===== config.mk =====
export PLATFORM = asap7
export DESIGN_NAME = regfile_host_bridge
export DESIGN_NICKNAME = d
export VERILOG_FILES = /design/src/rtl/regfile_host_bridge.sv
export SDC_FILE = /design/constraint.sdc
export NUM_CORES = 1
export LEC_CHECK = 0
export ABC_AREA = 1
export BUFFER_PORTS_ARGS = -buffer_cell BUFx3_ASAP7_75t_R
export CAP_MARGIN = 5
export CORE_MARGIN = 1
export CORE_UTILIZATION = 63
export CORNER = TC
export DETAILED_ROUTE_END_ITERATION = 8
export PLACE_DENSITY_LB_ADDON = 0.25
export SYNTH_ARGS = -nofsm -noshare
export SYNTH_HDL_FRONTEND = slang
export SYNTH_SLANG_ARGS = --single-unit
export TNS_END_PERCENT = 10

===== constraint.sdc =====
# times in ps, capacitances in fF
create_clock -name FpgaClk -period 517 [get_ports FpgaClk]
set_input_delay 155.1 -clock FpgaClk [delete_from_list [all_inputs] [get_ports FpgaClk]]
set_output_delay 155.1 -clock FpgaClk [all_outputs]
set_load 2 [all_outputs]

===== src/rtl/regfile_host_bridge.sv =====
// Host byte-stream to flash-loader register-file bridge: write/read command frames, ACK/NAK responses.
// Optional trailing XOR checksum byte per frame when REGBRIDGE_CHECKSUM_EN is defined.
module regfile_host_bridge #(
  parameter int unsigned RD_LAT      = 2,
  parameter int unsigned TIMEOUT_CYC = 100000
) (
  input  logic        FpgaClk,
  input  logic        RST,
  input  logic [7:0]  RxData,
  input  logic        RxValid,
  output logic        RxReady,
  output logic [7:0]  TxData,
  output logic        TxValid,
  input  logic        TxReady,
  output logic [15:0] RegFileWrAddress,
  output logic [17:0] RegFileWrData,
  output logic        RegFileWrEn,
  output logic [15:0] RegFileRdAddress,
  input  logic [15:0] RegFileRdData,
  output logic        Busy
);

  localparam logic [7:0]  OP_WRITE = 8'h57;
  localparam logic [7:0]  OP_READ  = 8'h52;
  localparam logic [7:0]  RSP_ACK  = 8'h06;
  localparam logic [7:0]  RSP_NAK  = 8'h15;
  localparam logic [23:0] TO_LAST  = 24'(TIMEOUT_CYC - 1);
  localparam logic [3:0]  RD_LAST  = 4'(RD_LAT);

  typedef enum logic [3:0] {
    ST_IDLE,
    ST_ADDR_H,
    ST_ADDR_L,
    ST_DATA2,
    ST_DATA1,
    ST_DATA0,
`ifdef REGBRIDGE_CHECKSUM_EN
    ST_CSUM,
`endif
    ST_WRITE,
    ST_RD_WAIT,
    ST_TX_HI,
    ST_TX_LO,
    ST_TX_ACK,
    ST_TX_NAK
  } state_e;

  state_e      state_q, state_d;
  logic        is_wr_q, is_wr_d;
  logic [15:0] addr_q, addr_d;
  logic [17:0] data_q, data_d;
  logic [23:0] to_cnt_q, to_cnt_d;
  logic [3:0]  rd_cnt_q, rd_cnt_d;
  logic [15:0] rd_hold_q, rd_hold_d;
  logic [15:0] wr_addr_q, wr_addr_d;
  logic [17:0] wr_data_q, wr_data_d;
  logic [15:0] rd_addr_q, rd_addr_d;
  logic        tx_valid_q, tx_valid_d;
  logic        rx_state, in_frame;
  logic        rx_fire, tx_fire, rd_done, timeout_hit;
`ifdef REGBRIDGE_CHECKSUM_EN
  logic [7:0]  csum_q, csum_d;
  logic        csum_ok;
  assign csum_ok = (RxData == csum_q);
`endif

  assign rx_fire     = RxValid & RxReady;
  assign tx_fire     = tx_valid_q & TxReady;
  assign rd_done     = (rd_cnt_q == RD_LAST);
  // An accepted byte always beats an expiring timeout in the same cycle.
  assign timeout_hit = (TIMEOUT_CYC != 0) && in_frame && !rx_fire && (to_cnt_q == TO_LAST);

  assign RegFileWrAddress = wr_addr_q;
  assign RegFileWrData    = wr_data_q;
  assign RegFileRdAddress = rd_addr_q;

  always_ff @(posedge FpgaClk) begin
    if (RST) state_q <= ST_IDLE;
    else     state_q <= state_d;
  end

  always_comb begin
    state_d = state_q;
    if (timeout_hit) begin
      state_d = ST_IDLE;
    end else begin
      case (state_q)
        ST_IDLE:   if (rx_fire) state_d = (RxData == OP_WRITE || RxData == OP_READ) ? ST_ADDR_H : ST_TX_NAK;
        ST_ADDR_H: if (rx_fire) state_d = ST_ADDR_L;
`ifdef REGBRIDGE_CHECKSUM_EN
        ST_ADDR_L: if (rx_fire) state_d = is_wr_q ? ST_DATA2 : ST_CSUM;
        ST_DATA2:  if (rx_fire) state_d = ST_DATA1;
        ST_DATA1:  if (rx_fire) state_d = ST_DATA0;
        ST_DATA0:  if (rx_fire) state_d = ST_CSUM;
        ST_CSUM:   if (rx_fire) state_d = !csum_ok ? ST_TX_NAK : (is_wr_q ? ST_WRITE : ST_RD_WAIT);
`else
        ST_ADDR_L: if (rx_fire) state_d = is_wr_q ? ST_DATA2 : ST_RD_WAIT;
        ST_DATA2:  if (rx_fire) state_d = ST_DATA1;
        ST_DATA1:  if (rx_fire) state_d = ST_DATA0;
        ST_DATA0:  if (rx_fire) state_d = ST_WRITE;
`endif
        ST_WRITE:   state_d = ST_TX_ACK;
        ST_RD_WAIT: if (rd_done) state_d = ST_TX_HI;
        ST_TX_HI:   if (tx_fire) state_d = ST_TX_LO;
        ST_TX_LO:   if (tx_fire) state_d = ST_IDLE;
        ST_TX_ACK:  if (tx_fire) state_d = ST_IDLE;
        ST_TX_NAK:  if (tx_fire) state_d = ST_IDLE;
        default:    state_d = ST_IDLE;
      endcase
    end
  end

  always_comb begin
    rx_state    = 1'b0;
    in_frame    = 1'b0;
    RegFileWrEn = 1'b0;
    TxData      = '0;
    case (state_q)
      ST_IDLE: rx_state = 1'b1;
      ST_ADDR_H, ST_ADDR_L, ST_DATA2, ST_DATA1, ST_DATA0: begin
        rx_state = 1'b1;
        in_frame = 1'b1;
      end
`ifdef REGBRIDGE_CHECKSUM_EN
      ST_CSUM: begin
        rx_state = 1'b1;
        in_frame = 1'b1;
      end
`endif
      ST_WRITE:  RegFileWrEn = 1'b1;
      ST_TX_HI:  TxData = rd_hold_q[15:8];
      ST_TX_LO:  TxData = rd_hold_q[7:0];
      ST_TX_ACK: TxData = RSP_ACK;
      ST_TX_NAK: TxData = RSP_NAK;
      default: ;
    endcase
    RxReady = rx_state & ~RST;
    Busy    = (state_q != ST_IDLE);
    TxValid = tx_valid_q;
  end

  always_comb begin
    is_wr_d    = is_wr_q;
    addr_d     = addr_q;
    data_d     = data_q;
    rd_hold_d  = rd_hold_q;
    wr_addr_d  = wr_addr_q;
    wr_data_d  = wr_data_q;
    rd_addr_d  = rd_addr_q;
    tx_valid_d = tx_valid_q;
    to_cnt_d   = (in_frame && !rx_fire && !timeout_hit) ? to_cnt_q + 24'd1 : '0;
    rd_cnt_d   = (state_q == ST_RD_WAIT && !rd_done) ? rd_cnt_q + 4'd1 : '0;
`ifdef REGBRIDGE_CHECKSUM_EN
    csum_d     = (state_q == ST_IDLE) ? '0 : csum_q;
    if (rx_fire) csum_d = csum_d ^ RxData;
`endif
    case (state_q)
      ST_IDLE:   if (rx_fire) is_wr_d = (RxData == OP_WRITE);
      ST_ADDR_H: if (rx_fire) addr_d[15:8] = RxData;
      ST_ADDR_L: begin
        if (rx_fire) addr_d[7:0] = RxData;
`ifndef REGBRIDGE_CHECKSUM_EN
        if (rx_fire && !is_wr_q) rd_addr_d = {addr_q[15:8], RxData};
`endif
      end
      ST_DATA2:  if (rx_fire) data_d[17:16] = RxData[1:0];
      ST_DATA1:  if (rx_fire) data_d[15:8] = RxData;
      ST_DATA0: begin
        if (rx_fire) data_d[7:0] = RxData;
`ifndef REGBRIDGE_CHECKSUM_EN
        if (rx_fire) begin
          wr_addr_d = addr_q;
          wr_data_d = {data_q[17:8], RxData};
        end
`endif
      end
`ifdef REGBRIDGE_CHECKSUM_EN
      ST_CSUM: begin
        if (rx_fire && csum_ok && is_wr_q) begin
          wr_addr_d = addr_q;
          wr_data_d = data_q;
        end
        if (rx_fire && csum_ok && !is_wr_q) rd_addr_d = addr_q;
      end
`endif
      ST_RD_WAIT: begin
        if (rd_done) begin
          rd_hold_d  = RegFileRdData;
          tx_valid_d = 1'b1;
        end
      end
      // ACK/NAK raise TxValid one cycle after entry; TX_LO enters already valid.
      ST_TX_LO, ST_TX_ACK, ST_TX_NAK: begin
        if (!tx_valid_q)  tx_valid_d = 1'b1;
        else if (TxReady) tx_valid_d = 1'b0;
      end
      default: ;
    endcase
  end

  always_ff @(posedge FpgaClk) begin
    if (RST) begin
      is_wr_q    <= 1'b0;
      addr_q     <= '0;
      data_q     <= '0;
      to_cnt_q   <= '0;
      rd_cnt_q   <= '0;
      rd_hold_q  <= '0;
      wr_addr_q  <= '0;
      wr_data_q  <= '0;
      rd_addr_q  <= '0;
      tx_valid_q <= 1'b0;
`ifdef REGBRIDGE_CHECKSUM_EN
      csum_q     <= '0;
`endif
    end else begin
      is_wr_q    <= is_wr_d;
      addr_q     <= addr_d;
      data_q     <= data_d;
      to_cnt_q   <= to_cnt_d;
      rd_cnt_q   <= rd_cnt_d;
      rd_hold_q  <= rd_hold_d;
      wr_addr_q  <= wr_addr_d;
      wr_data_q  <= wr_data_d;
      rd_addr_q  <= rd_addr_d;
      tx_valid_q <= tx_valid_d;
`ifdef REGBRIDGE_CHECKSUM_EN
      csum_q     <= csum_d;
`endif
    end
  end

endmodule


==> results of run 1 <==
[cell usage after synthesis, drive strengths merged, types with 11 or more instances]
| library cell | n |
|---|---|
| OA211 | 16 |
| BUF | 43 |
| NOR2 | 130 |
| OAI21 | 36 |
| INV | 109 |
| XOR2 | 11 |
| OA21 | 13 |
| DFFHQN | 126 |
| AND3 | 41 |
| NAND2 | 75 |
| AO21 | 41 |
| AOI21 | 52 |
| AND2 | 20 |
[how the worst min path moves through the flow]
stage,slack [ps],start,end,cells after the start
floorplan,51,data_q[8]$_SDFFE_PP0P_,data_q[8]$_SDFFE_PP0P_,1
global placement,53,data_q[13]$_SDFFE_PP0P_,data_q[13]$_SDFFE_PP0P_,1
detailed placement,53,data_q[15]$_SDFFE_PP0P_,data_q[15]$_SDFFE_PP0P_,1
CTS,53,data_q[15]$_SDFFE_PP0P_,data_q[15]$_SDFFE_PP0P_,1
global route,54,RegFileWrData[7]$_SDFFE_PP0P_,RegFileWrData[7]$_SDFFE_PP0P_,1
finish,53,data_q[15]$_SDFFE_PP0P_,data_q[15]$_SDFFE_PP0P_,1
[kinds of logic (layout without fill, tap and decap cells)]
| kind of cell | count (synthesis) | in the layout | share of synthesized area [%] |
|---|---|---|---|
| xor+xnor | 19 | 19 | 3.22 |
| flops | 126 | 126 | 38.8 |
| compound gates | 166 | 166 | 19.3 |
| simple gates | 283 | 283 | 28.6 |
| buf+inv | 152 | 233 | 10.1 |
[power groups by stage]
stage               logic (uW)  clock network (uW)  registers, uW
floorplan                  155                   0            335
finish                     165                 314            332
CTS                        166                 316            333
global route               172                 326            333
detailed placement         165                   0            341
global placement           162                   0            341
[cell type report]
type                       count  area share (%)
multi-input combinational    468            45.6
sequential                   126            34.6
timing repair buffer          93            7.72
clock buffer                  30            4.97
inverter                     109            4.56
tap                           90            2.47
clock inverter                 1          0.0687
[stage by stage]
step,utilization [%],cells,hold slack (ps),setup WS [ps]
after detailed placement,67.9,886,53.2,115
after CTS,71.6,917,53.3,41.5
after global routing,71.6,917,54.3,31.2
after global placement,67.9,886,52.8,120
after floorplan,-,746,50.9,126
final,71.6,917,52.7,43.0
[state kept, by name, summed over array words and instances, names as in the netlist]
register and cells:
to_cnt_q 24, RegFileWrData 18, RegFileRdAddress 16, RegFileWrAddress 16, addr_q 16, rd_hold_q 16, data_q 10, rd_cnt_q 4
state_q 4, TxValid 1, is_wr_q 1
[metal layers]
layer	wire (um)	up-vias
M5	57	0
M4	100	61
M7	0	-
M3	808	233
M2	580	3121
M1	-	2487
M6	0	0
==> results.md, run 1 <==
- FF-to-FF End: RegFileWrAddress[6]$_SDFFE_PP0P_
- Worst setup path endpoint: TxData[6]
- Clock-pin slew on the worst setup and hold paths: about 14 ps
- Async set-reset flop share out of synthesis: 0%
- Net count, final: ~840
- Worst setup path category: reg2out
- Leading cell type in the layout, fill and taps excluded: DFFHQNx1
- Commonest register cell after synthesis: DFFHQNx1
- CP cell instances: INVx3 -> NOR2x1 -> AND2x2 -> INVx1 -> OAI22x1 -> BUFx3
- M4 Use GR: around 3.1%
- Worst Skew: 4.48 ps
- H-tree depth: 4
- Largest net degree at the start of global routing: 62
- Max_cap viols: 0
- DIE AREA: 203 um^2
- Proportion of layout cells with a drive suffix above 1: 26.4%
- Pwr dens: 7650 mW/mm^2
- Die Wd: 14.3 um
- Num CTS Buffers: 17
- Synth warn: 1
- Clk sink count: 126
- Crit path depth: 6
- Tot Pwr: 811 uW
- R2r setup slk: ~170 ps
- Antenna fix cells: 0
- Layout area overhead: 12.1%
- Number of routed nets with antenna violations: 0
- CP Buf/Inv Count: 3
- Top cell type's share of synthesized area: 38.8%
- Reg area: 36.7 um^2
- DRC: 0
- Cell internal pwr: slightly below 600 uW
- M3 usage: between 20% and 30%
- Worst hold path type: reg2reg
- RR Startpoint: state_q[2]$_SDFFE_PP0P_
- Most frequent cells in the layout: 126 x DFFHQNx1, 117 x NOR2x1, 106 x INVx1
- Cts repair resizes: 0
- CP Launch Point: state_q[1]$_SDFFE_PP0P_
- Yosys cell types: 33
- CP max stage delay: roughly 77 ps
- Multi-input logic area: 48.3 um^2
- CORE AREA: 148 um^2
- Routed wire length: 1550 um
- Final Instance Area: 106 um^2
- Post-synthesis sequential area ratio: 38.8%
- Slew Limit Headroom: about 22%
- CTS root buffer: BUFx4
- Tmin final: 474 ps
- Synthesized area per cell: 0.127 um^2
- Flops & latches, synth: 126
- Main area contributors after synthesis: DFFHQNx1 39%, NOR2x1 11%, AOI21x1 6.4%
- Placement Cell Area: 101 um^2
- WP data required: 362 ps
- CTS tree: built
- WL/cell: 1.69 um
- First-pass GRT wire length: 2570 um
- Drt pass-1 iters: 3
- Final hold violation count: 0
- Setup bufs post-CTS: 0
- Die Y: 14.3 um
- GRT Total Usage: about a tenth
- I/O pins: 90
- Element type at the critical path start: register
- Fmax: approximately 2100 MHz
- Synth Instances: 746
- Yosys top cell by area: DFFHQNx1
- Setup TNS: 0 ps
- Net Count, Synth: 774
- Switching share of total power: 28.4%
- Clock Latency Late Sink: 82 ps
- Final HPWL DP: ~1100 um
- Floorplan row count: 45
- Status: finished, final reports clean
- RSZ-0062 raised after global routing: no
- Initial Util: a little under two thirds
- Grt ovf: 0
- Top delay family on crit path: flip-flops
- Logic pwr share: 20.3%
- CP Data Arrival Time: 319 ps
- CTS Hold Bufs: 0
- GRT Max-Usage Layer: M3
- P_sw: 230 uW
- Peak supply drop: 3.13 mV
- IO Port Bufs: 89
- Reg2reg path depth: 6
- Final Cycle Share: just over 90%
- Clock power frac: roughly two fifths
- Final setup viols: 0
- DRT iter0 DRCs: 63
- Filler instances: 797
- Worst Tran Pin Value: 251 ps
- Vias per cell: about 6.4
- GR Util M2: 19.4%
- Pins Over Slew Limit: 0
- Cell area after synthesis: about 95 um^2
- Seq pwr share: approximately 41%
- CP endpoint kind: output port
- Leakage power: 0.101 uW
- CTS max path bufs: 2
- GP Congestion: about 0.53
- Critical-path maximum fanout: 6
- Detailed-route via count: slightly below 6k
- Critical Path Slowest Stage Cell: DFFHQNx1
- Vias in the first global route: 5765
Power figures use the tool's default switching activity.
==> run 2, diff against run 1 <==
CORE_MARGIN = 1.2   (was 1)
HOLD_SLACK_MARGIN = 3.0   (was unset)
PLACE_DENSITY = 0.91   (was unset)
PLACE_DENSITY_LB_ADDON = unset   (was 0.25)
==> run 2 against run 1 <==
- hold slack better by 0.072 ps
- critical path type unchanged
- routed wire length increased by 1.9%
- highest routed layer unchanged
- sequential share of layout area barely moved
- fmax down 1.3%
==> results.md, run 2 (synthesized netlist as in run 1, its figures left out) <==
- Largest net degree at the start of global routing: 61
- Pins Over Slew Limit: 0
- WL/cell: between 1.5 and 2 um
- R2r setup slk: between 150 and 200 ps
- RR Startpoint: state_q[2]$_SDFFE_PP0P_
- Num CTS Buffers: 17
- FF-to-FF End: RegFileWrData[16]$_SDFFE_PP0P_
- Clock Latency Late Sink: 88 ps
- DRT iter0 DRCs: around 140
- Most frequent cells in the layout: 126 x DFFHQNx1, 117 x NOR2x1, 106 x INVx1
- CTS tree: built
- Final HPWL DP: 1200 um
- Die Y: 14.7 um
- CTS max path bufs: 2
- Vias in the first global route: between 5k and 6k
- Vias per cell: roughly 6.6
- P_sw: about 230 uW
- Worst Tran Pin Value: 252 ps
- CORE AREA: between 100 and 150 um^2
- First-pass GRT wire length: 2620 um
- Final Cycle Share: a little over 90%
- Top reg by flops: to_cnt_q
- DIE AREA: 215 um^2
- Net count, final: 844
- Drt pass-1 iters: 4
- Proportion of layout cells with a drive suffix above 1: 26.3%
- Peak supply drop: 2.21 mV
- Grt ovf: 0
- Setup TNS: 0 ps
- Cts repair resizes: 0
- Worst setup path category: reg2out
- Setup bufs post-CTS: 0
- Pwr dens: 7630 mW/mm^2
- Max reg flops: 24
- WP data required: between 300 and 400 ps
- Reg2reg path depth: 8
- Final core occ: approximately three quarters
- IO Port Bufs: 89
- Worst hold slack: 52.8 ps
- Switching share of total power: 28.4%
- Clk sink count: 126
- Seq pwr share: around two fifths
- Slew Limit Headroom: a little over a fifth
- Critical-path maximum fanout: 6
- Status: finished, final reports clean
- GP Congestion: 0.538
- Initial Util: about two thirds
- Detailed-route via count: about 6.0k
- RSZ-0062 raised after global routing: no
- Worst hold path type: reg2reg
- CTS Hold Bufs: 0
- Leading cell type in the layout, fill and taps excluded: DFFHQNx1
- Tot Pwr: 810 uW
- Number of routed nets with antenna violations: 0
- Layout area overhead: 12.1%
- Final setup viols: 0
- DRC: 0
- Worst Skew: ~11 ps
- H-tree depth: 4
- Routed wire length: 1580 um
- Max_cap viols: 0
- Leakage power: 0.101 uW
- Final hold violation count: 0
- CP Data Arrival Time: 325 ps
- I/O pins: 90
- Clock power frac: 38.5%
- Element type at the critical path start: register
- CP endpoint kind: output port
- Cell internal pwr: 579 uW
- Floorplan row count: 44
- Logic pwr share: 20.5%
- CTS root buffer: BUFx4
- CP Launch Point: state_q[1]$_SDFFE_PP0P_
- Antenna fix cells: 0
- Fmax: 2080 MHz
- Die Wd: 14.7 um
- Clock-pin slew on the worst setup and hold paths: 14 ps
- GRT Total Usage: 9.38%
- Tmin final: 480 ps
- Worst setup path endpoint: TxData[6]
-- run 2: cell types whose count changed in the layout (fill, tap and decap cells not counted), sizes merged --
cell / change
BUF: -3
INV: +2
-- run 2: worst min path at each step --
| stage | from | to | slack (ps) | depth (start not counted) |
|---|---|---|---|---|
| final | data_q[10]$_SDFFE_PP0P_ | data_q[10]$_SDFFE_PP0P_ | 53 | 1 |
| after global routing | RegFileWrData[1]$_SDFFE_PP0P_ | RegFileWrData[1]$_SDFFE_PP0P_ | 55 | 1 |
| after CTS | data_q[10]$_SDFFE_PP0P_ | data_q[10]$_SDFFE_PP0P_ | 53 | 1 |
| after detailed placement | data_q[10]$_SDFFE_PP0P_ | data_q[10]$_SDFFE_PP0P_ | 53 | 1 |
| after global placement | data_q[10]$_SDFFE_PP0P_ | data_q[10]$_SDFFE_PP0P_ | 53 | 1 |
| after floorplan | data_q[8]$_SDFFE_PP0P_ | data_q[8]$_SDFFE_PP0P_ | 51 | 1 |
-- run 2: cell type report --
type	instances	area (um^2)
Multi-Input combinational cell	468	48.3
Fill cell	670	38.9
Sequential cell	126	36.7
Timing Repair Buffer	94	8.34
Clock buffer	26	5.02
Inverter	109	4.84
Tap cell	88	2.57
Clock inverter	3	0.219
-- run 2: layer usage --
layer / vias to the layer above / global-route usage [%] / wire length, um
M2: 3173 / 20.6 / 592
M5: 0 / 3.11 / 46
M3: 287 / 18.5 / 775
M7: - / 0 / 0
M4: 58 / 3.54 / 161
M1: 2487 / - / -
M6: 0 / 0 / 0
-- run 2: critical path, cell delays in order, from the launching register on --
cell and delay, ps:
DFFHQNx1 78, INVx3 27, NOR2x1 26, AND2x2 34, INVx1 27, OAI22x1 21
BUFx3 24
-- run 2: power groups by stage --
stage	registers (uW)	clock network (uW)	logic, uW
finish	332	312	166
global route	333	323	174
detailed placement	341	0	165
global placement	341	0	163
CTS	333	313	166
floorplan	335	0	155
-- run 2: per-stage QoR --
| step | worst slack (ps) | cells | cell area [um^2] |
|---|---|---|---|
| detailed placement | 100 | 885 | 101 |
| global route | 24.8 | 914 | 106 |
| finish | 36.8 | 914 | 106 |
| CTS | 40.8 | 914 | 106 |
| floorplan | 126 | 746 | 94.6 |
| global placement | 107 | 885 | 101 |
